**config.mk**
```make
export PLATFORM = ihp-sg13g2
export DESIGN_NAME = fetch_unit
export DESIGN_NICKNAME = d
export VERILOG_FILES = /design/src/rtl/fetch_unit_pkg.sv /design/src/rtl/fetch_unit_if_id_reg.sv /design/src/rtl/fetch_unit.sv
export SDC_FILE = /design/constraint.sdc
export NUM_CORES = 1
export LEC_CHECK = 0
export BUFFER_PORTS_ARGS = -buffer_cell sg13g2_buf_4
export CELL_PAD_IN_SITES_DETAIL_PLACEMENT = 1
export CELL_PAD_IN_SITES_GLOBAL_PLACEMENT = 1
export CORE_ASPECT_RATIO = 1.2
export CORE_UTILIZATION = 32
export CTS_BUF_LIST = sg13g2_buf_4
export CTS_CLUSTER_DIAMETER = 50
export CTS_CLUSTER_SIZE = 6
export DETAILED_ROUTE_END_ITERATION = 10
export PLACE_DENSITY = 0.74
export REMOVE_ABC_BUFFERS = 1
export SETUP_SLACK_MARGIN = 0.05
export SYNTH_ARGS = -nofsm -noshare
export SYNTH_HDL_FRONTEND = slang
export SYNTH_SLANG_ARGS = --single-unit
export TNS_END_PERCENT = 10
```
**constraint.sdc**
```tcl
create_clock -name clk -period 2.7 [get_ports clk]
set_clock_uncertainty 0.2 [all_clocks]
set_input_delay 0.135 -clock clk [delete_from_list [all_inputs] [get_ports clk]]
set_output_delay 0.135 -clock clk [all_outputs]
set_load 0.02 [all_outputs]
```
**src/rtl/fetch_unit_pkg.sv**
```systemverilog
// Shared fetch-stage definitions: FSM states, NOP/halt encodings, IF/ID slot layout.
package fetch_unit_pkg;
    localparam logic [31:0] RESET_PC_DEF = 32'h0000_0000;
    localparam logic [31:0] NOP_INST_DEF = 32'h0000_0013;
    localparam logic [31:0] INST_HALT    = 32'h0000_0000;

    typedef enum logic [1:0] {
        ST_BOOT = 2'd0,
        ST_RUN  = 2'd1,
        ST_HALT = 2'd2
    } fetch_state_e;

    typedef struct packed {
        logic        valid;
        logic [31:0] pc;
        logic [31:0] inst;
    } if_id_t;
endpackage

```
**src/rtl/fetch_unit_if_id_reg.sv**
```systemverilog
// Pipeline slot register (valid + pc + inst) with load, hold and flush-to-NOP.
module if_id_reg
    import fetch_unit_pkg::*;
#(
    parameter logic [31:0] NOP_INST = NOP_INST_DEF
) (
    input  logic   clk,
    input  logic   reset,
    input  logic   load,
    input  logic   flush,
    input  if_id_t d,
    output if_id_t q
);
    always_ff @(posedge clk) begin
        if (reset) begin
            q.valid <= 1'b0;
            q.pc    <= 32'h0;
            q.inst  <= NOP_INST;
        end else if (flush) begin
            // pc is left as-is; only valid/inst define an empty slot
            q.valid <= 1'b0;
            q.inst  <= NOP_INST;
        end else if (load) begin
            q <= d;
        end
    end
endmodule

```
**src/rtl/fetch_unit.sv**
```systemverilog
// Instruction-fetch stage: PC, BOOT/RUN/HALT FSM, next-PC select, IF/ID capture.
// Optional misaligned-redirect checking is enabled by defining FETCH_MISALIGN_CHK_EN.
module fetch_unit
    import fetch_unit_pkg::*;
#(
    parameter logic [31:0] RESET_PC = RESET_PC_DEF,
    parameter logic [31:0] NOP_INST = NOP_INST_DEF
) (
    input  logic        clk,
    input  logic        reset,
    output logic [31:0] imem_pc,
    input  logic [31:0] imem_inst,
    input  logic        stall,
    input  logic        redirect_valid,
    input  logic [31:0] redirect_pc,
    output logic        if_id_valid,
    output logic [31:0] if_id_pc,
    output logic [31:0] if_id_inst,
    output logic        halted,
    output logic        misalign_err
);
    fetch_state_e state_q, state_d;
    logic [31:0]  pc_q;
    logic [31:0]  redir_tgt;
    logic         redir_ok, redir_bad;
    logic         cap, flush, pc_inc;
    if_id_t       slot_d, slot_q;

`ifdef FETCH_MISALIGN_CHK_EN
    logic err_q;
    assign redir_bad = redirect_valid && (redirect_pc[1:0] != 2'b00);
    assign redir_tgt = redirect_pc;

    always_ff @(posedge clk) begin
        if (reset)          err_q <= 1'b0;
        else if (redir_bad) err_q <= 1'b1;
    end
    assign misalign_err = err_q;
`else
    logic unused_lo;
    assign unused_lo    = ^redirect_pc[1:0];
    assign redir_bad    = 1'b0;
    assign redir_tgt    = {redirect_pc[31:2], 2'b00};
    assign misalign_err = 1'b0;
`endif

    assign redir_ok = redirect_valid && !redir_bad;

    always_ff @(posedge clk) begin
        if (reset) state_q <= ST_BOOT;
        else       state_q <= state_d;
    end

    always_comb begin
        state_d = state_q;
        if (redir_ok)       state_d = ST_RUN;
        else if (redir_bad) state_d = ST_HALT;
        else begin
            case (state_q)
                ST_BOOT: state_d = ST_RUN;
                ST_RUN:  if (!stall && imem_inst == INST_HALT) state_d = ST_HALT;
                ST_HALT: state_d = ST_HALT;
                default: state_d = ST_BOOT;
            endcase
        end
    end

    // Any redirect (good or bad) flushes; the word on imem_inst is dropped.
    always_comb begin
        cap    = 1'b0;
        pc_inc = 1'b0;
        flush  = redirect_valid;
        halted = (state_q == ST_HALT);
        if (!redirect_valid && state_q == ST_RUN && !stall) begin
            if (imem_inst == INST_HALT) begin
                flush = 1'b1;
            end else begin
                cap    = 1'b1;
                pc_inc = 1'b1;
            end
        end
    end

    always_ff @(posedge clk) begin
        if (reset)         pc_q <= RESET_PC;
        else if (redir_ok) pc_q <= redir_tgt;
        else if (pc_inc)   pc_q <= pc_q + 32'd4;
    end

    assign imem_pc      = pc_q;
    assign slot_d.valid = 1'b1;
    assign slot_d.pc    = pc_q;
    assign slot_d.inst  = imem_inst;

    if_id_reg #(.NOP_INST(NOP_INST)) u_if_id (
        .clk   (clk),
        .reset (reset),
        .load  (cap),
        .flush (flush),
        .d     (slot_d),
        .q     (slot_q)
    );

    assign if_id_valid = slot_q.valid;
    assign if_id_pc    = slot_q.pc;
    assign if_id_inst  = slot_q.inst;
endmodule

```
==> results of run 1 <==
## cells in the mapped netlist, drive strengths merged
cell type / count
dfrbpq: 95
or3: 1
nand2: 13
nor2: 21
nor2b: 3
tielo: 1
buf: 76
nand4: 19
or2: 19
o21ai: 79
nor4: 30
a21o: 6
a21oi: 80
and4: 21
and3: 13
and2: 6
nor3: 11
nand3b: 5
nand2b: 2
a22oi: 1
xnor2: 1
nand3: 96
inv: 4
tiehi: 1
or4: 1
## critical path, cell delays in order
cell and delay [ns]:
dlygate4sd3_1 0.38, buf_4 0.09, nor4_1 0.29, nand4_1 0.18, buf_2 0.14, o21ai_1 0.10
buf_1 0.20, buf_2 0.18, buf_1 0.21, o21ai_1 0.11, a21oi_1 0.10, dlygate4sd3_1 0.39
## timing repair
item,4_1_cts,5_1_grt
hold endpoints to repair,72,0
hold buffers,69,0
endpoints found under the setup margin,0,2
setup buffers,0,2
## flip-flops by register name, indices dropped and copies added (netlist names)
signal,flops
imem_pc,30
state_q,2
u_if_id.q,63
## per-layer routing
layer   share of wire (%)  up-vias
Metal1                  -     2902
Metal2                 53     2530
Metal3                 45       84
Metal4                1.6        2
Metal5              0.096        -
## cell families after synthesis
logic type | count (synthesis)
AO/OA/AOI/OAI | 166
AND/OR/NAND/NOR | 261
buffers and inverters | 80
other | 2
flip-flops | 95
XOR/XNOR | 1
## report_power, final
part | switching [mW] | total [mW] | internal (mW)
combinational | 0.200 | 0.393 | 0.193
sequential | 0.0379 | 1.98 | 1.95
clock | 0.324 | 0.557 | 0.232
total | 0.562 | 2.93 | 2.37
## final timing paths
check / end / slack (ns) / depth (start not counted)
hold reg to reg: u_if_id.q[40] / 0.11 / 2
setup / recovery: u_if_id.q[7] / 0.18 / 12
hold / removal: u_if_id.q[40] / 0.11 / 2
setup reg to reg: imem_pc[16] / 0.76 / 6
## layout make-up
class | count | share of cell area, %
timing repair buffer | 315 | 29.3
clock inverter | 1 | 0.0391
inverter | 4 | 0.157
multi-input combinational | 428 | 30.0
clock buffer | 17 | 1.77
tie | 100 | 5.22
sequential | 95 | 33.5
==> run_results.csv, run 1 <==
group,metric,value,unit
timing,drv_fanout,1,
floorplanning,die-area,0.0437,sq mm
timing,finalCritPeriodShare,93.3,%
run_status,status,"finished with violations",
grt,use_metal2,20.4,%
worst_setup_path,arrival,2.50,ns
worst_setup_path,cp_max_fo,8,
timing,hold_violations,0,
route,drt-vias-per-instance,5.75,
min_path,min_from,"u_if_id.q[40]",
timing,fin_crit,2.52,ns
placement,gp_congestion,0.512,
synth,synthCells,605,
route,drt_iter0_drc,295,
route,wl_per_cell,28.2,um
synth,ys_warn_count,1,
route,drc,0,
floorplanning,initial_core_util,32.3,%
timing,tightest_slew,0.323,ns
finish,nNetsFinal,1029,
timing,finalSetupViolCount,0,
finish,synthToLayoutAreaGrowth,43.8,%
placement,dp.cells,871,
finish,fin_cells,960,
pwr,total_leakage_power,1010,nW
synth,avgSynthCellArea,16.0,sq um
clock_tree,cts_resized,0,
finish,final_layout_size_suffix_gt1_share,19.6,%
pwr,power_density,211,mW/mm^2
pwr,ir_worst_vdd,2.21,mV
job,drv_cap,0,
route,ant_nets,0,
grt,gr-max-usage-layer,"Metal2",
grt,gr-total-overflow,0,
clock_tree,clkTransAtPathRegs,0.05,ns
clock_tree,clockBufferDepth,2,
worst_setup_path,worstReg2RegStart,"imem_pc[6]",
synth,yosys.area.top_type,"dfrbpq_1",
pwr,power,2.93,mW
synth,synthMuxAreaShare,0,%
clock_tree,clk_latency,0.30,ns
finish,fillers,2085,
timing,max_freq,0.397,GHz
floorplanning,ios,167,
grt,grtUsagemetal4,0,%
route,wl_metal3,12300,um
timing,slew_violations,0,
placement,port_buffers,159,
finish,antennaDiodeCount,0,
synth,synth_seq_cells,95,
synth,synth-compound-area-share,15.9,%
worst_setup_path,end_kind,"register",
finish,fin_area,0.0139,sq mm
worst_setup_path,required,2.68,ns
clock_tree,cts_tree,"built",
finish,multi_input_area,0.00418,sq mm
grt,grt_first_pass_wirelength,41700,um
floorplanning,die_w,194,um
grt,metal3_usage,13.4,%
synth,syn-cell-area,0.00967,sq mm
synth,synth_top_area_share,48.1,%
clock_tree,clock_sinks,95,
placement,dp_slack,0.670,ns
route,vias,5518,
grt,grt_use_total,8.30,%
run_status,violations,"fanout limit",
clock_tree,numCtsBuffers,17,
timing,slew_headroom,87.1,%
grt,grt_pass1_vias,5904,
timing,rsz0062_at_grt,"false",
grt,grt_max_degree,17,
clock_tree,h-tree-depth,4,
synth,yosys.cell_types.count,33,
finish,fin_util,46.4,%
worst_setup_path,startpoint,"imem_inst[0]",
finish,regArea,0.00465,sq mm
timing,fin_setup_tns,0,ns
synth,synth_area_leaders,"dfrbpq_1 48%, nand3_1 9.0%, o21ai_1 7.4%, a21oi_1 7.3%, buf_1 3.8%",
synth,synth_xor_area_share,0.150,%
timing,whs,0.113,ns
worst_setup_path,crit_type,"in -> reg",
min_path,hold_class,"reg -> reg",
clock_tree,cts_root_buf,"buf_4",
finish,final_common_cell,"buf_4",
floorplanning,row_count,50,
route,dr.pass1.iters,4,
placement,hpwl,20600,um
route,drt-metal2-wl,14300,um
synth,yosys.area_share.simple,27.1,%
timing,fin_ws,0.181,ns
placement,place_area,0.0125,sq mm
worst_setup_path,startpoint_type,"input pin",
floorplanning,dieHeight,225,um
finish,final_cell_mix,"176 x buf_4, 96 x nand3_1, 95 x dfrbpq_1, 95 x tiehi, 83 x buf_1",
floorplanning,tap_cells,0,
route,wl_metal4,427,um
floorplanning,coreArea,0.0299,sq mm
synth,synth_comb_area_leader,"simple AND/OR/NAND/NOR gates",
synth,yosysSeqAreaShare,48.1,%
route,drt-total-wl,27100,um
grt,grt_antenna_before_repair,0,
Power figures use the tool's default switching activity.
==> run 2: changes to the inputs <==
PLACE_DENSITY = 0.76   (was 0.74)
clock period = 2 ns   (was 2.7 ns; I/O delays follow)
==> run 2 against run 1 <==
Net effect:
- worst hold slack lost 0.019 ns
- count of clock-buffer cells in the layout is the same
- the run still ends with fanout limit unresolved
- cell count is 0.94% higher
- die area unchanged
==> run_results.csv, run 2 (synthesized netlist as in run 1, its figures left out) <==
group,metric,value,unit
run_status,status,"finished with violations",
run_status,violations,"fanout limit",
route,ant_nets,0,
clock_tree,numCtsBuffers,17,
worst_setup_path,startpoint_type,"input pin",
floorplanning,ios,167,
grt,grt_first_pass_wirelength,42600,um
worst_setup_path,cp_max_fo,8,
finish,final_layout_size_suffix_gt1_share,20.5,%
route,wl_per_cell,28.5,um
timing,whs,0.0937,ns
timing,fin_crit,1.83,ns
pwr,pwr-share-comb,13.6,%
timing,slew_headroom,88.0,%
clock_tree,cts_root_buf,"buf_4",
route,drt-vias-per-instance,5.74,
finish,final_cell_mix,"178 x buf_4, 96 x nand3_1, 95 x dfrbpq_1, 95 x tiehi, 84 x buf_1",
pwr,netSwitchingFraction,19.6,%
pwr,total_leakage_power,1000,nW
clock_tree,clock_sinks,95,
min_path,worstHoldEndpoint,"u_if_id.q[64]",
floorplanning,tap_cells,0,
clock_tree,clk_latency,0.31,ns
route,drc,0,
floorplanning,initial_core_util,32.3,%
worst_setup_path,r2r_cells,5,
route,dr.pass1.iters,4,
clock_tree,h-tree-depth,4,
worst_setup_path,worstReg2RegStart,"imem_pc[5]",
grt,grt_pass1_vias,5994,
min_path,min_from,"u_if_id.q[64]",
pwr,internal_power,3.21,mW
clock_tree,cts_resized,0,
finish,fin_util,46.7,%
finish,largest_register_ffs,63,
min_path,hold_depth,2,
route,vias,5566,
pwr,power.switching,0.780,mW
pwr,pwr-share-clk,19.2,%
grt,grt_max_degree,17,
timing,slew_violations,0,
pwr,ir_worst_vdd,4.71,mV
timing,tightest_slew,0.301,ns
pwr,seq_power_share,67.2,%
clock_tree,cts_tree,"built",
clock_tree,clockBufferDepth,2,
worst_setup_path,r2r_end,"imem_pc[23]",
finish,nNetsFinal,1038,
floorplanning,die-area,0.0437,sq mm
route,drt_iter0_drc,299,
route,drt-metal2-wl,14800,um
timing,drv_fanout,1,
clock_tree,clkTransAtPathRegs,0.05,ns
min_path,hold_class,"reg -> reg",
grt,gr-total-overflow,0,
worst_setup_path,ff2ff_setup_slack,0.20,ns
timing,finalSetupViolCount,0,
placement,hpwl,20500,um
floorplanning,dieHeight,225,um
finish,final_common_cell,"buf_4",
floorplanning,die_w,194,um
placement,port_buffers,159,
floorplanning,row_count,50,
route,wl_metal3,12300,um
timing,rsz0062_at_grt,"false",
finish,antennaDiodeCount,0,
timing,max_freq,0.546,GHz
floorplanning,coreArea,0.0299,sq mm
worst_setup_path,crit_type,"in -> reg",
finish,synthToLayoutAreaGrowth,44.6,%
placement,gp_congestion,0.525,
finish,largest_register,"u_if_id.q",
worst_setup_path,end_kind,"register",
worst_setup_path,arrival,1.82,ns
worst_setup_path,required,1.98,ns
pwr,power_density,285,mW/mm^2
timing,hold_violations,0,
route,drt-total-wl,27600,um
grt,grt_antenna_before_repair,0,
grt,grt_use_total,8.45,%
route,wl_metal4,436,um
timing,finalCritPeriodShare,91.6,%
job,drv_cap,0,
==> run 2: power groups by stage <==
stage / clock [mW] / combinational, mW / sequential [mW]
floorplan: 0 / 0.141 / 2.74
global placement: 0 / 0.454 / 2.71
detailed placement: 0 / 0.458 / 2.72
CTS: 0.793 / 0.541 / 2.68
global route: 0.854 / 0.593 / 2.68
finish: 0.766 / 0.543 / 2.68
==> run 2: cell type report <==
cell class / count / area (sq um)
clock buffers: 17 / 247
fillers: 2084 / 15900
flip-flops and latches: 95 / 4650
clock inverters: 1 / 5.44
repair buffers: 324 / 4160
tie cells: 100 / 726
multi-input cells: 428 / 4180
inverters: 4 / 21.8
==> run 2: worst max-delay path by stage <==
stage	cells after the start	to	slack [ns]	from
after global placement	8	u_if_id.q[43]	0.20	imem_inst[26]
after global routing	10	u_if_id.q[41]	0.04	imem_inst[26]
after detailed placement	8	u_if_id.q[45]	0.14	imem_inst[0]
final	10	u_if_id.q[28]	0.17	imem_inst[27]
after CTS	9	u_if_id.q[45]	0.08	imem_inst[1]
after floorplan	5	imem_pc[9]	-0.98	imem_inst[19]
==> run 2: what timing repair did <==
| item | in CTS | in global routing |
|---|---|---|
| endpoints found under the hold margin | 78 | 0 |
| setup buffers | 0 | 3 |
| setup endpoints to repair | 0 | 47 |
| hold buffers | 66 | 0 |
==> run 2: routing by layer <==
layer / vias up / track usage [%] / share of wire, %
Metal5: - / 0 / 0
Metal4: 0 / 0.0990 / 1.6
Metal3: 76 / 13.1 / 45
Metal2: 2573 / 21.3 / 54
Metal1: 2917 / - / -
==> run 2: critical path, cell delays in order <==
cell	delay (ns)
dlygate4sd3_1	0.37
buf_4	0.09
nor4_1	0.28
nand4_1	0.15
buf_2	0.12
nor2_1	0.08
a21o_1	0.19
buf_1	0.20
buf_2	0.17
a21oi_1	0.06
==> run 2: through the flow <==
stage | TNS (ns) | std cells | setup slack, ns | instance area, sq um | power (mW)
after floorplan | -68.68 | 627 | -0.983 | 9580 | 2.88
after global placement | 0 | 882 | 0.202 | 12600 | 3.17
after detailed placement | 0 | 882 | 0.139 | 12600 | 3.17
after CTS | 0 | 966 | 0.0781 | 14000 | 4.01
after global routing | 0 | 969 | 0.0449 | 14000 | 4.13
final | 0 | 969 | 0.167 | 14000 | 3.99
==> run 3: changes to the inputs <==
BUFFER_PORTS_ARGS = -buffer_cell sg13g2_buf_1   (was -buffer_cell sg13g2_buf_4)
==> run 3 against run 2 <==
Net effect:
- the flow still finishes with violations (fanout limit)
- die area is the same
- flip-flop and latch count is the same
- cell count grew 0.31%
- combinational power shrank 15%
- critical path depth is the same
- core utilization shrank 3.7 points
- worst hold slack lost 0.0017 ns
- sequential share of layout area grew 2.9 points
- non-clock buffer count grew 3
- count of clock-buffer cells in the layout is the same
- clock power is essentially flat
- critical endpoint is now u_if_id.q[1]
- highest routed layer unchanged
==> run_results.csv, run 3 (synthesized netlist as in run 1, its figures left out) <==
group,metric,value,unit
worst_setup_path,cpPeakStageDelay,0.38,ns
clock_tree,clockBufferDepth,2,
finish,largest_register_ffs,63,
worst_setup_path,cp_top_family,"buffers and inverters",
worst_setup_path,crit_type,"in -> reg",
route,drt-total-wl,27800,um
timing,rsz0062_at_grt,"true",
timing,fin_setup_tns,0,ns
worst_setup_path,arrival,1.92,ns
clock_tree,numCtsBuffers,17,
finish,antennaDiodeCount,0,
route,drt_iter0_drc,277,
grt,grt_first_pass_wirelength,42400,um
floorplanning,row_count,50,
finish,largest_register,"u_if_id.q",
job,drv_cap,0,
timing,whs,0.0920,ns
timing,finalCritPeriodShare,96.7,%
grt,gr-total-overflow,0,
pwr,total_leakage_power,1030,nW
floorplanning,tap_cells,0,
run_status,status,"finished with violations",
route,wl_per_cell,28.6,um
clock_tree,cts_tree,"built",
placement,hpwl,20400,um
min_path,hold_class,"reg -> reg",
pwr,ir_worst_vdd,4.59,mV
finish,synthToLayoutAreaGrowth,33.2,%
floorplanning,ios,167,
timing,fin_ws,0.0650,ns
grt,grt_max_degree,17,
timing,drv_fanout,1,
finish,final_common_cell,"buf_1",
timing,hold_violations,0,
clock_tree,cts_root_buf,"buf_4",
worst_setup_path,end_kind,"register",
placement,place_area,0.0115,sq mm
finish,nNetsFinal,1041,
route,ant_nets,0,
route,dr.pass1.iters,4,
finish,fin_cells,972,
route,drt-vias-per-instance,5.72,
timing,slew_headroom,89.0,%
route,vias,5557,
finish,fin_area,0.0129,sq mm
worst_setup_path,critical_path_buf_inv_count,5,
placement,dp_slack,0.0340,ns
clock_tree,clkTransAtPathRegs,0.05,ns
floorplanning,die_w,194,um
worst_setup_path,startpoint_type,"input pin",
timing,max_freq,0.517,GHz
worst_setup_path,cp_slowest_cell,"dlygate4sd3_1",
placement,dp.cells,880,
floorplanning,coreArea,0.0299,sq mm
clock_tree,clock_sinks,95,
floorplanning,initial_core_util,32.3,%
clock_tree,clk_latency,0.31,ns
grt,grt_use_total,8.41,%
worst_setup_path,path_cells,"dlygate4sd3_1 -> buf_1 -> nor4_1 -> and4_1 -> a21oi_2 -> buf_4 -> buf_1 -> nand3_1 -> dlygate4sd3_1 -> nand3b_1",
clock_tree,h-tree-depth,4,
run_status,violations,"fanout limit",
timing,finalSetupViolCount,0,
worst_setup_path,cp_max_fo,8,
route,drc,0,
pwr,power_density,303,mW/mm^2
floorplanning,die-area,0.0437,sq mm
timing,slew_violations,0,
timing,tightest_slew,0.275,ns
finish,final_layout_size_suffix_gt1_share,4.63,%
grt,grt_antenna_before_repair,0,
floorplanning,dieHeight,225,um
placement,gp_congestion,0.524,
finish,final_cell_mix,"243 x buf_1, 96 x nand3_1, 95 x dfrbpq_1, 95 x tiehi, 79 x o21ai_1",
placement,port_buffers,159,
grt,grt_pass1_vias,5918,
timing,fin_crit,1.93,ns
worst_setup_path,required,1.98,ns
[run 3: changes by cell type in the layout (fill, tap and decap cells not counted), sizes merged]
cell / delta
buf: +3
[run 3: per-stage QoR]
stage	utilization, %	power [mW]
after floorplan	-	2.88
after global placement	38.3	3.08
after detailed placement	38.3	3.09
after CTS	42.7	3.92
after global routing	43.0	4.05
final	43.0	3.90
[run 3: power breakdown]
group	internal, mW	switching, mW
registers	2.63	0.0491
logic	0.187	0.273
clock network	0.313	0.451
[run 3: repair_timing]
action | 4_1_cts | 5_1_grt
resized for setup | 0 | 2
setup buffers | 0 | 8
endpoints found under the setup margin | 0 | 61
hold endpoints to repair | 63 | 0
hold buffers | 66 | 0
[run 3: worst paths after layout]
check | from | end | slack [ns] | depth (start not counted)
worst min-delay path | u_if_id.q[64] | u_if_id.q[64] | 0.09 | 2
worst max-delay path | imem_inst[7] | u_if_id.q[1] | 0.07 | 10
worst min register to register | u_if_id.q[64] | u_if_id.q[64] | 0.09 | 2
worst max register to register | state_q[0] | u_if_id.q[1] | 0.21 | 8
[run 3: routing by layer]
layer	routed length, um	track usage [%]	part of all wire, %
Metal5	0	0	0
Metal4	319	0	1.1
Metal3	12200	13.1	44
Metal2	15300	21.3	55
[run 3: worst reg2reg max path: stages (launching register included)]
cell,delay (ns)
dfrbpq_1,0.20
nand2b_1,0.10
or2_1,0.16
a21oi_2,0.11
buf_4,0.16
buf_1,0.18
nand3_1,0.11
dlygate4sd3_1,0.40
nand3b_1,0.04
[run 3: area by class of cell]
| type | count | area (sq um) |
|---|---|---|
| inverter | 4 | 21.8 |
| multi-input combinational | 428 | 4200 |
| clock buffer | 17 | 247 |
| sequential | 95 | 4650 |
| tie | 100 | 726 |
| fill | 2187 | 17100 |
| timing repair buffer | 327 | 3030 |
| clock inverter | 1 | 5.44 |
